### src/rtl/axi_read_master_if.sv
// Bus bundle for axi_read_master: command intake, AXI AR/R channels and the
// consumer-side beat stream.
//   master modport: the read master (drives cmd_ready, AR*, RREADY, rd_*, done*)
//   slave modport : the environment (drives cmd_*, ARREADY, R*, rd_ready)
interface axi_read_master_if #(
  parameter int unsigned DATA_WIDTH = 32,
  parameter int unsigned ADDR_WIDTH = 16
);
  logic                  cmd_valid;
  logic                  cmd_ready;
  logic [ADDR_WIDTH-1:0] cmd_addr;
  logic [7:0]            cmd_len;
  logic [2:0]            cmd_size;

  logic [ADDR_WIDTH-1:0] ARADDR;
  logic [7:0]            ARLEN;
  logic [2:0]            ARSIZE;
  logic                  ARVALID;
  logic                  ARREADY;

  logic [DATA_WIDTH-1:0] RDATA;
  logic [1:0]            RRESP;
  logic                  RLAST;
  logic                  RVALID;
  logic                  RREADY;

  logic [DATA_WIDTH-1:0] rd_data;
  logic                  rd_valid;
  logic                  rd_ready;
  logic                  rd_last;
  logic                  done;
  logic [1:0]            done_resp;

  modport master (
    input  cmd_valid, cmd_addr, cmd_len, cmd_size,
    output cmd_ready,
    output ARADDR, ARLEN, ARSIZE, ARVALID,
    input  ARREADY,
    input  RDATA, RRESP, RLAST, RVALID,
    output RREADY,
    output rd_data, rd_valid, rd_last, done, done_resp,
    input  rd_ready
  );

  modport slave (
    output cmd_valid, cmd_addr, cmd_len, cmd_size,
    input  cmd_ready,
    input  ARADDR, ARLEN, ARSIZE, ARVALID,
    output ARREADY,
    output RDATA, RRESP, RLAST, RVALID,
    input  RREADY,
    input  rd_data, rd_valid, rd_last, done, done_resp,
    output rd_ready
  );
endinterface

### src/rtl/axi_read_master.sv
// Single-burst AXI read master. Accepts one command, checks it for an
// oversized beat or a 4KB crossing, issues one AR, streams R beats straight
// through to the consumer, and reports the worst response with a done pulse.
// Ports:
//   ACLK   - clock, rising edge
//   ARESET - asynchronous active-high reset
//   bus    - axi_read_master_if.master (command, AR, R, consumer stream, done)
module axi_read_master #(
  parameter int unsigned DATA_WIDTH = 32,
  parameter int unsigned ADDR_WIDTH = 16
) (
  input  logic              ACLK,
  input  logic              ARESET,
  axi_read_master_if.master bus
);

  localparam int unsigned MAX_SIZE = $clog2(DATA_WIDTH / 8);
  localparam int unsigned OFF_W    = 17;  // holds 4095 + (256 << 7)
  localparam int unsigned PAGE     = 4096;

  typedef enum logic [1:0] {IDLE, RADDR, RDATA, DONE} state_t;

  state_t                state_q, state_d;
  logic                  cmd_ready_q;
  logic                  arvalid_q;
  logic [ADDR_WIDTH-1:0] araddr_q;
  logic [7:0]            arlen_q;
  logic [2:0]            arsize_q;
  logic [7:0]            beat_q;
  logic                  done_q;
  logic [1:0]            resp_q, resp_d;

  logic                  cmd_fire;
  logic                  cmd_legal;
  logic                  beat_fire;
  logic                  beat_last;
  logic [OFF_W-1:0]      span;
  logic [OFF_W-1:0]      end_off;

  // Command legality: beat no wider than the bus, burst stays inside its 4KB page
  assign span      = (OFF_W'(bus.cmd_len) + OFF_W'(1)) << bus.cmd_size;
  assign end_off   = OFF_W'(bus.cmd_addr[11:0]) + span;
  assign cmd_legal = (bus.cmd_size <= 3'(MAX_SIZE)) && (end_off <= OFF_W'(PAGE));

  assign cmd_fire  = bus.cmd_valid && cmd_ready_q;
  assign beat_fire = (state_q == RDATA) && bus.RVALID && bus.rd_ready;
  assign beat_last = (beat_q == arlen_q);

  // Zero-latency pass-through of the R channel, live only in RDATA
  assign bus.RREADY   = (state_q == RDATA) && bus.rd_ready;
  assign bus.rd_valid = (state_q == RDATA) && bus.RVALID;
  assign bus.rd_data  = bus.RDATA;
  assign bus.rd_last  = bus.rd_valid && beat_last;

  assign bus.cmd_ready = cmd_ready_q;
  assign bus.ARVALID   = arvalid_q;
  assign bus.ARADDR    = araddr_q;
  assign bus.ARLEN     = arlen_q;
  assign bus.ARSIZE    = arsize_q;
  assign bus.done      = done_q;
  assign bus.done_resp = resp_q;

  // Next state and next worst-case response
  always_comb begin
    state_d = state_q;
    resp_d  = resp_q;
    case (state_q)
      IDLE: begin
        if (cmd_fire) begin
          state_d = cmd_legal ? RADDR : DONE;
          resp_d  = cmd_legal ? 2'b00 : 2'b10;
        end
      end
      RADDR: begin
        if (arvalid_q && bus.ARREADY) state_d = RDATA;
      end
      RDATA: begin
        if (beat_fire) begin
          if (bus.RRESP > resp_d) resp_d = bus.RRESP;
          // Slave framing disagreeing with our own count is a slave error
          if ((bus.RLAST != beat_last) && (resp_d < 2'b10)) resp_d = 2'b10;
          if (beat_last) state_d = DONE;
        end
      end
      DONE: begin
        state_d = IDLE;
      end
      default: begin
        state_d = IDLE;
      end
    endcase
  end

  // State and registered outputs, decoded from the next state
  always_ff @(posedge ACLK or posedge ARESET) begin
    if (ARESET) begin
      state_q     <= IDLE;
      cmd_ready_q <= 1'b0;
      arvalid_q   <= 1'b0;
      araddr_q    <= '0;
      arlen_q     <= '0;
      arsize_q    <= '0;
      beat_q      <= '0;
      done_q      <= 1'b0;
      resp_q      <= '0;
    end else begin
      state_q     <= state_d;
      cmd_ready_q <= (state_d == IDLE);
      arvalid_q   <= (state_d == RADDR);
      done_q      <= (state_d == DONE);
      resp_q      <= resp_d;
      if (cmd_fire) begin
        araddr_q <= bus.cmd_addr;
        arlen_q  <= bus.cmd_len;
        arsize_q <= bus.cmd_size;
        beat_q   <= '0;
      end else if (beat_fire) begin
        beat_q <= beat_q + 8'd1;
      end
    end
  end

endmodule
### src/flat_wrapper.sv
// flat-port wrapper written by rule: the top's interface ports become plain ports
module axi_read_master_flat 
#(
  parameter int unsigned DATA_WIDTH = 32,
  parameter int unsigned ADDR_WIDTH = 16
)
  (ACLK, ARESET, bus_cmd_valid, bus_cmd_addr, bus_cmd_len, bus_cmd_size, bus_cmd_ready, bus_ARADDR, bus_ARLEN, bus_ARSIZE, bus_ARVALID, bus_ARREADY, bus_RDATA, bus_RRESP, bus_RLAST, bus_RVALID, bus_RREADY, bus_rd_data, bus_rd_valid, bus_rd_last, bus_done, bus_done_resp, bus_rd_ready);
  axi_read_master_if #(.DATA_WIDTH(DATA_WIDTH), .ADDR_WIDTH(ADDR_WIDTH)) bus_i ();
  input  logic ACLK;
  input  logic ARESET;
  input wire logic [$bits(bus_i.cmd_valid)-1:0] bus_cmd_valid;
  input wire logic [$bits(bus_i.cmd_addr)-1:0] bus_cmd_addr;
  input wire logic [$bits(bus_i.cmd_len)-1:0] bus_cmd_len;
  input wire logic [$bits(bus_i.cmd_size)-1:0] bus_cmd_size;
  output wire logic [$bits(bus_i.cmd_ready)-1:0] bus_cmd_ready;
  output wire logic [$bits(bus_i.ARADDR)-1:0] bus_ARADDR;
  output wire logic [$bits(bus_i.ARLEN)-1:0] bus_ARLEN;
  output wire logic [$bits(bus_i.ARSIZE)-1:0] bus_ARSIZE;
  output wire logic [$bits(bus_i.ARVALID)-1:0] bus_ARVALID;
  input wire logic [$bits(bus_i.ARREADY)-1:0] bus_ARREADY;
  input wire logic [$bits(bus_i.RDATA)-1:0] bus_RDATA;
  input wire logic [$bits(bus_i.RRESP)-1:0] bus_RRESP;
  input wire logic [$bits(bus_i.RLAST)-1:0] bus_RLAST;
  input wire logic [$bits(bus_i.RVALID)-1:0] bus_RVALID;
  output wire logic [$bits(bus_i.RREADY)-1:0] bus_RREADY;
  output wire logic [$bits(bus_i.rd_data)-1:0] bus_rd_data;
  output wire logic [$bits(bus_i.rd_valid)-1:0] bus_rd_valid;
  output wire logic [$bits(bus_i.rd_last)-1:0] bus_rd_last;
  output wire logic [$bits(bus_i.done)-1:0] bus_done;
  output wire logic [$bits(bus_i.done_resp)-1:0] bus_done_resp;
  input wire logic [$bits(bus_i.rd_ready)-1:0] bus_rd_ready;
  assign bus_i.cmd_valid = bus_cmd_valid;
  assign bus_i.cmd_addr = bus_cmd_addr;
  assign bus_i.cmd_len = bus_cmd_len;
  assign bus_i.cmd_size = bus_cmd_size;
  assign bus_cmd_ready = bus_i.cmd_ready;
  assign bus_ARADDR = bus_i.ARADDR;
  assign bus_ARLEN = bus_i.ARLEN;
  assign bus_ARSIZE = bus_i.ARSIZE;
  assign bus_ARVALID = bus_i.ARVALID;
  assign bus_i.ARREADY = bus_ARREADY;
  assign bus_i.RDATA = bus_RDATA;
  assign bus_i.RRESP = bus_RRESP;
  assign bus_i.RLAST = bus_RLAST;
  assign bus_i.RVALID = bus_RVALID;
  assign bus_RREADY = bus_i.RREADY;
  assign bus_rd_data = bus_i.rd_data;
  assign bus_rd_valid = bus_i.rd_valid;
  assign bus_rd_last = bus_i.rd_last;
  assign bus_done = bus_i.done;
  assign bus_done_resp = bus_i.done_resp;
  assign bus_i.rd_ready = bus_rd_ready;
  axi_read_master #(.DATA_WIDTH(DATA_WIDTH), .ADDR_WIDTH(ADDR_WIDTH)) u_core (.ACLK(ACLK), .ARESET(ARESET), .bus(bus_i));
endmodule
### config.mk
export PLATFORM = ihp-sg13g2
export DESIGN_NAME = axi_read_master_flat
export DESIGN_NICKNAME = d
export VERILOG_FILES = /design/src/rtl/axi_read_master_if.sv /design/src/rtl/axi_read_master.sv /design/src/flat_wrapper.sv
export SDC_FILE = /design/constraint.sdc
export NUM_CORES = 1
export LEC_CHECK = 0
export BUFFER_PORTS_ARGS = -buffer_cell sg13g2_buf_2
export CAP_MARGIN = 5
export CORE_UTILIZATION = 46
export DETAILED_ROUTE_END_ITERATION = 12
export GPL_TIMING_DRIVEN = 0
export PLACE_DENSITY = 0.68
export SYNTH_ARGS = -nofsm -noshare
export SYNTH_HDL_FRONTEND = slang
export SYNTH_SLANG_ARGS = --single-unit
### constraint.sdc
create_clock -name ACLK -period 2.49 [get_ports ACLK]
set_clock_uncertainty 0.15 [all_clocks]
set_input_delay 0.1245 -clock ACLK [delete_from_list [all_inputs] [get_ports ACLK]]
set_output_delay 0.1245 -clock ACLK [all_outputs]
set_load 0.005 [all_outputs]
==> results.txt, run 1 <==
Cells after synthesis: 576
Max-slew headroom: 88.00%
FF-to-FF path depth: 11
Tap Cells: 0
H-Tree Depth: 3
Hold Crit Class: in2reg
Unrepaired setup endpoints after global routing: true
Top cells by instance count after synthesis: 49 x buf_1, 48 x nor2_1, 43 x o21ai_1, 42 x dfrbpq_1, 39 x nand2_1
First-pass GRT wire length: 30.95 mm
Sum of buffers and inverters on the critical path: 6
Synthesis-stage register bit count: 42
DP HPWL: 16.46 mm
Yosys top cell area share: 26.74%
Slowest CP cell: a221oi_1
Multi-input gate area: 4732 um2
Final setup fails: 0
Hold depth: 3
Worst-Margin Slew: 300.9 ps
Max Clock Freq: 423.0 MHz
Clock tree from TritonCTS: done
Buffers added on ports: 91
Psw: 0.7656 mW
Ys flop type: dfrbpq_1
Reg2Reg Setup Slack: 710 ps
Hold Startpoint: bus_cmd_size[2]
Max-cap violations: 0
Nets: 811
Vias/cell: 6.274
Internal cell power: 1.947 mW
Die height: 164.3 um
Drt first-iter violations: 432
Clock Power Share: 11.0%
Avg Inst Size Synth: 13.36 um2
Ratio of total power to cell area: 289.5 nW/um2
Initial core utilization: 47.95%
Seq/Total Area, Yosys: 26.74%
Number of global-route vias before repair: 4,581
Seq. cell area: 2058 um2
Placed cells: 699
Total number of vias: 4,687
Crit path DAT: 2330 ps
Die ar.: 27,010 um2
Outcome: complete, no violations
Initial antenna violation count: 0
Worst Path Max Fanout: 8
Slew Limit Fails: 0
Tot GR Track Use: 9.961%
Total Wirelength: 20.16 mm
Max-fanout violation count: 0
DR WL Metal4: 986 um
Drt first pass iters: 5
Synth area leader: dfrbpq_1
Tmin final: 2364 ps
Num ports: 135
Num CTS Buffers: 9
Leakage power: 471.4 nW
CP most frequent cell: buf_8
Root buffer selected by CTS: buf_4
VDD IR max: 5441 uV
DRC: 0
N_diodes: 0
CTS sink count: 42
R2r endpoint: u_core.beat_q[7]
Syn-to-layout area delta: 21.79%
Worst setup SP type: input port
Crit path largest cell delay: 230 ps
Clock Tree Buf Depth: 2
Die Span X: 164.3 um
Total global routing overflow: 0
Worst path depth: 18
Netlist Area Pre-Place: 7695 um2
Routed len/inst: 26.99 um
Yosys warns: 1
Ratio of cells with drive above 1 in the final layout: 22.62%
Largest net degree at the start of global routing: 9
Hold slack: 18.34 ps
Reg2reg start: u_core.state_q[1]
Placement Rows: 33
Metal3 Wirelength: 8.803 mm
CP endpoint kind: register
Count leader, synth: buf_1
Core ar.: 16,050 um2
Setup Crit Path Kind: in2reg
WP data required: 2460 ps
Cell family with most CP delay: simple AND/OR/NAND/NOR gates
Crit path cell chain: buf_2 -> buf_8 -> buf_8 -> nand4_1 -> buf_4 -> buf_8 -> o21ai_1 -> buf_1 -> a221oi_1 -> nand4_1 -> and3_2 -> or4_1 -> nor4_2 -> or4_1 -> mux2_1 -> and4_1 -> nor3_2 -> a21o_1
Combinational group share of total power: 36.9%
Metal2 wire length: 10.37 mm
Post-Layout Cell Count: 747
Remaining antenna violation count: 0
Final Hold Vio Count: 0
Clock slew at reported path FFs: 40 ps
Crit share post-route: 94.94%
Sequential fraction of design power: 52.1%
Syn nets: 644
Synth cell types: 39
WHS Endpoint: u_core.bus.ARSIZE[2]
Switching Share: 28.22%
Synth area leaders: dfrbpq_1 27%, mux2_1 6.6%, o21ai_1 5.1%, buf_1 4.6%, nor2_1 4.5%
Skew-Pair Late Insertion Delay: 230 ps
Fill cells: 911
Final RePlAce weighted congestion: 0.6526
[worst min-delay path: stages]
cell and delay [ps]:
buf_2 90, inv_1 80, o21ai_1 70
[per-layer routing]
layer	part of all wire [%]	vias to the layer above	track usage (%)
Metal4	4.9	2	0.1695
Metal2	51	2097	25.70
Metal1	-	2378	-
Metal3	44	210	15.13
Metal5	0.020	-	0
[stage by stage]
step / power [mW] / util [%] / setup WS [ps] / area [um2] / TNS, ps
after floorplan: 1.977 / - / 282.7 / 7695 / 0
after CTS: 2.703 / 56.69 / 7.798 / 9097 / 0
after global routing: 2.887 / 58.40 / -20.70 / 9371 / -44.04
final: 2.713 / 58.40 / 125.9 / 9371 / 0
after global placement: 2.351 / 53.10 / -113.6 / 8520 / -417.8
after detailed placement: 2.393 / 54.55 / -473.6 / 8753 / -1862
[flip-flops by register name (all words and copies together) (netlist names)]
signal,cells
u_core.bus.done_resp,2
u_core.beat_q,8
u_core.bus.ARLEN,8
u_core.bus.ARSIZE,3
u_core.bus.cmd_ready,1
u_core.bus.done,1
u_core.state_q,2
u_core.bus.ARADDR,16
u_core.bus.ARVALID,1
[cell usage in the layout, fill, tap and decap left out, types with 25 or more instances in the layout]
| cell type | netlist | layout |
|---|---|---|
| o21ai_1 | 43 | 43 |
| buf_4 | 11 | 26 |
| mux2_1 | 28 | 28 |
| nor2_1 | 48 | 46 |
| dfrbpq_1 | 42 | 42 |
| a21oi_1 | 25 | 25 |
| nand3_1 | 26 | 26 |
| nand2_1 | 39 | 39 |
| buf_2 | 13 | 110 |
| buf_1 | 49 | 92 |
[layout make-up]
type,instances,share of cell area [%]
inverter,17,1.026
buffer,81,9.313
multi-input combinational,436,50.49
timing repair buffer,156,15.47
clock inverter,6,0.3485
clock buffer,9,1.394
sequential,42,21.96
[worst max path at each step]
stage                         startpoint                  to  slack, ps
after CTS                 bus_cmd_len[2]     u_core.bus.done          8
after detailed placement  bus_cmd_len[3]     u_core.bus.done       -470
after global placement    bus_cmd_len[2]     u_core.bus.done       -110
final                     bus_cmd_len[3]     u_core.bus.done        130
after floorplan           bus_cmd_len[1]     u_core.bus.done        280
after global routing      bus_cmd_len[2]  u_core.bus.ARVALID        -20
[what timing repair did]
item / in CTS / in global routing
hold endpoints to repair: 8 / 0
hold buffers: 8 / 0
setup buffers: 2 / 23
setup endpoints to repair: 4 / 4
pin swaps: 5 / 27
gates resized for setup: 8 / 22
[logic make-up (layout without fill, tap and decap cells)]
group           Yosys count  count (layout)  synth area share [%]
buf+inv                  98             269                 12.47
compound gates          119             119                 16.79
simple gates            261             261                 32.05
mux                      29              29                 6.862
xor+xnor                 27              27                 5.093
flops                    42              42                 26.74
[power groups by stage]
stage	Sequential, mW	Combinational [mW]	Clock (mW)
final	1.41	1.00	0.299
after global routing	1.45	1.11	0.330
after CTS	1.42	0.982	0.303
after detailed placement	1.43	0.965	0
after global placement	1.42	0.932	0
after floorplan	1.40	0.573	0
Power figures use the tool's default switching activity.
==> run 2: changes to the inputs <==
- CORE_UTILIZATION: 46 -> 37
- PLACE_DENSITY: 0.68 -> 0.56
==> run 2 against run 1 <==
  * Sequential share of layout area decreased by 0.80 points
  * Global-route usage decreased by 1.5 points
  * Maximum frequency decreased by 0.45%
  * Non-clock buffer count increased by 11
  * Worst setup slack got worse by 11 ps
  * Critical path type unchanged
  * Largest cell class unchanged
==> results.txt, run 2 (synthesized netlist as in run 1, its figures left out) <==
Ratio of cells with drive above 1 in the final layout: 24.54% (+1.9 points)
Reg2Reg Setup Slack: 680 ps (-30 ps)
Total Wirelength: 21.30 mm (+5.7%)
Crit path cell chain: buf_16 -> buf_16 -> buf_16 -> nand4_1 -> buf_4 -> buf_16 -> o21ai_1 -> a221oi_1 -> buf_2 -> nand2_2 -> a221oi_1 -> buf_2 -> or2_1 -> buf_2 -> nor4_2 -> nor4_2 -> nor4_2 -> and4_1 -> nor3_2 -> a21o_1
Core ar.: 20,070 um2 (+25%)
Drt first-iter violations: 307 (-29%)
First-pass GRT wire length: 31.49 mm (+1.7%)
Initial antenna violation count: 0 (unchanged)
Multi-input gate area: 4805 um2 (+1.5%)
Final RePlAce weighted congestion: 0.5891 (-9.7%)
DRC: 0 (unchanged)
Tmin final: 2375 ps (+10.74 ps)
Hold Startpoint: bus_cmd_addr[0]
Hold Crit Class: in2reg
Number of global-route vias before repair: 4,597 (+0.35%)
Initial core utilization: 38.33% (-9.6 points)
Unrepaired setup endpoints after global routing: true
Slew Limit Fails: 0 (unchanged)
CTS sink count: 42 (unchanged)
Clock slew at reported path FFs: 30 ps (about the same)
Max Clock Freq: 421.1 MHz (-0.45%)
Buffers added on ports: 91 (unchanged)
Hold depth: 2 (-1)
Fill cells: 1,270 (+39%)
Placement Rows: 37 (+12%)
Vias/cell: 6.197 (-1.2%)
Max-cap violations: 0 (unchanged)
N_diodes: 0 (unchanged)
Outcome: complete, no violations
Skew-Pair Late Insertion Delay: 170 ps (-60 ps)
Metal3 Wirelength: 9.524 mm (+8.2%)
Slowest CP cell: and4_1
Die Span X: 179.2 um (+9.1%)
VDD IR max: 6664 uV (+22%)
Total global routing overflow: 0 (unchanged)
Syn-to-layout area delta: 26.41%
Final Hold Vio Count: 0 (unchanged)
Leakage power: 694.6 nW (+47%)
DP HPWL: 17.24 mm (+4.8%)
Remaining antenna violation count: 0 (unchanged)
Crit share post-route: 95.37% (+0.43 points)
Metal2 wire length: 11.10 mm (+7.1%)
Commonest cells after routing, fill and taps aside: 113 x buf_2, 99 x buf_1, 45 x nor2_1
Max-slew headroom: 89.28% (+1.3 points)
Die ar.: 32,120 um2 (+19%)
Setup TNS: 0 ps (unchanged)
Crit path DAT: 2280 ps (-50 ps)
Area of placed instances: 8753 um2 (unchanged)
Crit path largest cell delay: 220 ps (about the same)
FF-to-FF path depth: 11 (unchanged)
Seq. cell area: 2058 um2 (unchanged)
Drt first pass iters: 4 (-1)
Die height: 179.2 um (+9.1%)
Design area: 9727 um2 (+3.8%)
Clock tree from TritonCTS: done
Largest net degree at the start of global routing: 9 (unchanged)
Hold slack: 34.13 ps (+15.79 ps)
Num ports: 135 (unchanged)
Nets: 822 (+1.4%)
Worst Path Max Fanout: 8 (unchanged)
Clock Tree Buf Depth: 2 (unchanged)
CP endpoint kind: register
Worst-Margin Slew: 268.7 ps (-32.24 ps)
WHS Endpoint: u_core.bus.ARADDR[0]
Most common cell after layout, fill and taps aside: buf_2
CP most frequent cell: buf_16
R2r endpoint: u_core.beat_q[7]
Routed len/inst: 28.11 um (+4.1%)
Final setup fails: 0 (unchanged)
Ratio of total power to cell area: 297.1 nW/um2 (+2.6%)
H-Tree Depth: 3 (unchanged)
Root buffer selected by CTS: buf_8
WP data required: 2400 ps (-60 ps)
Max-fanout violation count: 0 (unchanged)
Setup Crit Path Kind: in2reg
Tap Cells: 0 (unchanged)
Tot GR Track Use: 8.493% (-1.5 points)
Total number of vias: 4,697 (+0.21%)
Largest register FFs: 16 (unchanged)
Num CTS Buffers: 9 (unchanged)
Worst setup SP type: input port
Reg2reg start: u_core.state_q[1]
DR WL Metal4: 677 um (-31%)
run 2: cell types whose count changed in the layout (fill, tap and decap cells not counted), moves of 4 or more:
| cell | before | now |
|---|---|---|
| buf_8 | 8 | 16 |
| buf_1 | 92 | 99 |
| buf_4 | 26 | 19 |
| buf_16 | 2 | 6 |
| dlygate4sd3_1 | 8 | 4 |
| nor4_1 | 11 | 7 |
| nor4_2 | 7 | 11 |
run 2: power breakdown:
part | internal (mW) | switching (mW)
Combinational | 0.531 | 0.497
Clock | 0.272 | 0.175
Sequential | 1.30 | 0.118
Total | 2.10 | 0.789
run 2: routing by layer:
metal / vias up / part of all wire [%] / track usage, %
Metal5: - / 0 / 0
Metal4: 0 / 3.2 / 0
Metal3: 138 / 45 / 13.42
Metal2: 2158 / 52 / 21.36
Metal1: 2401 / - / -
run 2: worst max path at each step:
stage / startpoint / end / cells past startpoint
after floorplan: bus_cmd_len[1] / u_core.bus.done / 17
after global placement: bus_cmd_len[2] / u_core.bus.done / 15
after detailed placement: bus_cmd_size[1] / u_core.bus.done / 18
after CTS: bus_cmd_len[3] / u_core.bus.done / 19
after global routing: bus_cmd_size[0] / u_core.bus.done / 19
final: bus_cmd_len[3] / u_core.bus.done / 20
run 2: worst max-delay path, delay by kind of cell:
family / cells / cell delay, ps
buffers and inverters: 8 / 710
AOI/OAI and AO/OA: 4 / 440
and+or+nand+nor: 8 / 980
run 2: final cells by class:
class,instances,area share (%)
multi-input combinational,436,49.39
clock buffer,9,2.182
timing repair buffer,168,16.73
sequential,42,21.15
clock inverter,6,0.3358
buffer,80,9.196
inverter,17,1.007
run 2: stage by stage:
stage	instances	total power [mW]	setup WS, ps	utilization, %
finish	758	2.890	115.2	48.46
detailed placement	699	2.406	-482.3	43.60
floorplan	576	1.977	282.7	-
CTS	734	2.880	4.937	45.98
global route	758	3.070	-25.07	48.46
global placement	667	2.370	-148.9	42.45
run 2: what timing repair did:
item | 4_1_cts | 5_1_grt
endpoints found under the setup margin | 4 | 4
hold endpoints to repair | 4 | 0
setup buffers | 16 | 26
gates resized for setup | 11 | 43
hold buffers | 4 | 0
pin swaps | 15 | 34
==> run 3: changes to the inputs <==
--- a/config.mk
+++ b/config.mk
@@ -7,2 +7,3 @@
 export LEC_CHECK = 0
+export ABC_AREA = 1
 export BUFFER_PORTS_ARGS = -buffer_cell sg13g2_buf_2
@@ -12,3 +13,3 @@
 export GPL_TIMING_DRIVEN = 0
-export PLACE_DENSITY = 0.56
+export PLACE_DENSITY = 0.6
 export SYNTH_ARGS = -nofsm -noshare
--- a/constraint.sdc
+++ b/constraint.sdc
@@ -4,2 +4,2 @@
 set_output_delay 0.1245 -clock ACLK [all_outputs]
-set_load 0.005 [all_outputs]
+set_load 0.01 [all_outputs]
==> run 3 against run 2 <==
  * Maximum frequency grew 2.3%
  * Design area fell by 27%
  * Synthesized cell count down 27%
  * Power is 11% lower
  * Die area fell by 25%
  * Critical path depth increased by 9
  * Highest routed layer unchanged
==> results.txt, run 3 <==
Total number of vias: 3,053 (-35%)
Initial core utilization: 38.25% (-0.090 points)
WHS Endpoint: u_core.bus.ARLEN[0]
GRT busiest layer: Metal2
Largest register FFs: 16 (unchanged)
Ratio of total power to cell area: 361.2 nW/um2 (+22%)
Avg Inst Size Synth: 12.80 um2 (-4.2%)
Root buffer selected by CTS: buf_4
Synth cell types: 25 (-36%)
N_diodes: 0 (unchanged)
Max-cap violations: 0 (unchanged)
Slew Limit Fails: 0 (unchanged)
Syn nets: 488 (-24%)
Num ports: 135 (unchanged)
Max Clock Freq: 430.6 MHz (+2.3%)
Yosys top cell area share: 38.26% (+12 points)
VDD IR max: 10,690 uV (+60%)
Hold depth: 3 (+1)
Clock Power Share: 12.3% (-3.2 points)
GRT Metal4 Usage: 0% (unchanged)
Crit path DAT: 2290 ps (about the same)
Clock Tree Buf Depth: 2 (unchanged)
Core ar.: 14,060 um2 (-30%)
Most common cell after layout, fill and taps aside: buf_2
DP HPWL: 10.84 mm (-37%)
Worst Path Max Fanout: 3 (-5)
Final Hold Vio Count: 0 (unchanged)
Syn-to-layout area delta: 32.09%
CP most frequent cell: nand2_2
Combinational group share of total power: 33.5% (-2.1 points)
Max-slew headroom: 88.83% (-0.45 points)
Psw: 0.7409 mW (-6.1%)
Largest net degree at the start of global routing: 9 (unchanged)
Hold Startpoint: bus_cmd_len[0]
Reg2reg start: u_core.state_q[1]
Top cells by instance count after synthesis: 81 x nand2_1, 45 x inv_1, 42 x dfrbpq_1, 41 x o21ai_1, 38 x buf_1
Internal cell power: 1.825 mW (-13%)
Final setup fails: 0 (unchanged)
Ys flop type: dfrbpq_1
Die ar.: 24,200 um2 (-25%)
Setup Crit Path Kind: in2reg
FF-to-FF path depth: 16 (+5)
Fill cells: 876 (-31%)
Total power: 2.566 mW (-11%)
Crit path largest cell delay: 360 ps (+140 ps)
Tot GR Track Use: 7.563% (-0.93 points)
Yosys warns: 1 (unchanged)
Netlist Area Pre-Place: 5378 um2 (-30%)
Die height: 155.6 um (-13%)
Sequential fraction of design power: 54.2% (+5.3 points)
Commonest cells after routing, fill and taps aside: 103 x buf_2, 73 x nand2_1, 67 x buf_1
Clock slew at reported path FFs: 50 ps (+20 ps)
Worst-Margin Slew: 280.0 ps (+11.31 ps)
Outcome: complete, no violations
Max-fanout violation count: 0 (unchanged)
Synth area leader: dfrbpq_1
R2r endpoint: u_core.beat_q[7]
Slowest CP cell: dlygate4sd3_1
Hold slack: 7.189 ps (-26.94 ps)
Synthesis-stage register bit count: 42 (unchanged)
WP data required: 2460 ps (+60 ps)
Final RePlAce weighted congestion: 0.6341 (+7.6%)
Tmin final: 2322 ps (-52.35 ps)
H-Tree Depth: 3 (unchanged)
Ratio of cells with drive above 1 in the final layout: 28.23% (+3.7 points)
CTS sink count: 42 (unchanged)
Worst setup SP type: input port
Metal3 Use GR: 12.38% (-1.0 points)
Remaining antenna violation count: 0 (unchanged)
Leakage power: 469.1 nW (-32%)
Vias/cell: 5.192 (-16%)
Number of global-route vias before repair: 3,173 (-31%)
Drt first pass iters: 4 (unchanged)
Nets: 652 (-21%)
Placement Rows: 31 (-16%)
Crit share post-route: 93.27% (-2.1 points)
Hold Crit Class: in2reg
Post-place setup slack: -59.34 ps (+423.0 ps)
Total global routing overflow: 0 (unchanged)
Initial antenna violation count: 0 (unchanged)
Die Span X: 155.6 um (-13%)
DRC: 0 (unchanged)
Skew-Pair Late Insertion Delay: 240 ps (+70 ps)
Switching Share: 28.87% (+1.6 points)
CP endpoint kind: register
Clock tree from TritonCTS: done
Synth area leaders: dfrbpq_1 38%, nand2_1 11%, o21ai_1 6.9%, buf_1 5.1%, nand3_1 4.9%
Setup slack after layout: 167.5 ps (+52.35 ps)
First-pass GRT wire length: 20.50 mm (-35%)
Drt first-iter violations: 157 (-49%)
Reg2Reg Setup Slack: 640 ps (-40 ps)
Total Wirelength: 13.30 mm (-38%)
Global routing usage on Metal2: 18.54% (-2.8 points)
Count leader, synth: nand2_1
Routed len/inst: 22.62 um (-20%)
Num CTS Buffers: 9 (unchanged)
Seq/Total Area, Yosys: 38.26% (+12 points)
Tap Cells: 0 (unchanged)
Cells after synthesis: 420 (-27%)
Buffers added on ports: 100 (+9.9%)
-- run 3: cell families after synthesis --
group | Yosys count | share of synthesized area (%)
compound gates | 61 | 10.59
xor+xnor | 23 | 6.208
buf+inv | 92 | 11.64
flops | 42 | 38.26
mux | 6 | 2.024
simple gates | 196 | 31.28
-- run 3: power by group through the flow --
stage | clock, mW | combinational [mW] | sequential [mW]
2_1_floorplan | 0 | 0.433 | 1.44
3_3_place_gp | 0 | 0.806 | 1.40
3_5_place_dp | 0 | 0.832 | 1.41
4_1_cts | 0.320 | 0.864 | 1.39
5_1_grt | 0.351 | 0.970 | 1.42
6_report | 0.315 | 0.860 | 1.39
-- run 3: cell type report --
cell class,count,area (um2),area share (%)
multi-input combinational,286,2742,38.60
sequential,42,2058,28.97
timing repair buffer,153,1511,21.28
buffer,44,359.3,5.057
inverter,48,270.3,3.806
clock buffer,9,130.6,1.839
clock inverter,6,32.66,0.4598
-- run 3: how the worst max path moves through the flow --
stage                               start                   end  slack (ps)  depth (start not counted)
after floorplan            bus_cmd_len[2]    u_core.bus.ARVALID         390                         25
after global placement     bus_cmd_len[0]  u_core.bus.cmd_ready          30                         26
after detailed placement  bus_cmd_size[0]  u_core.bus.cmd_ready         -60                         26
after CTS                  bus_cmd_len[3]  u_core.bus.cmd_ready          50                         24
after global routing      bus_cmd_size[0]  u_core.bus.cmd_ready          -6                         23
final                      bus_cmd_len[4]  u_core.bus.cmd_ready         170                         29
-- run 3: through the flow --
step | setup TNS [ps] | area [um2] | util, % | std cells
6_report | 0 | 7103 | 50.52 | 588
5_1_grt | -6.366 | 7103 | 50.52 | 588
4_1_cts | 0 | 6964 | 49.52 | 576
3_5_place_dp | -122.0 | 6408 | 45.57 | 537
3_3_place_gp | 0 | 6285 | 44.70 | 520
2_1_floorplan | 0 | 5378 | - | 420
-- run 3: what timing repair did --
item,CTS,global route
endpoints found under the setup margin,0,5
hold endpoints to repair,24,1
setup buffers,0,13
gates resized for setup,0,16
hold buffers,24,1
-- run 3: routing by layer --
metal / vias to the layer above / routed length, um
Metal2: 1346 / 7029
Metal1: 1670 / -
Metal3: 37 / 6106
Metal4: 0 / 165
Metal5: - / 0
-- run 3: critical path, delay by kind of cell --
family	cells	cell delay (ps)
AND/OR/NAND/NOR	25	1520
buffers and inverters	3	540
AO/OA/AOI/OAI	1	130
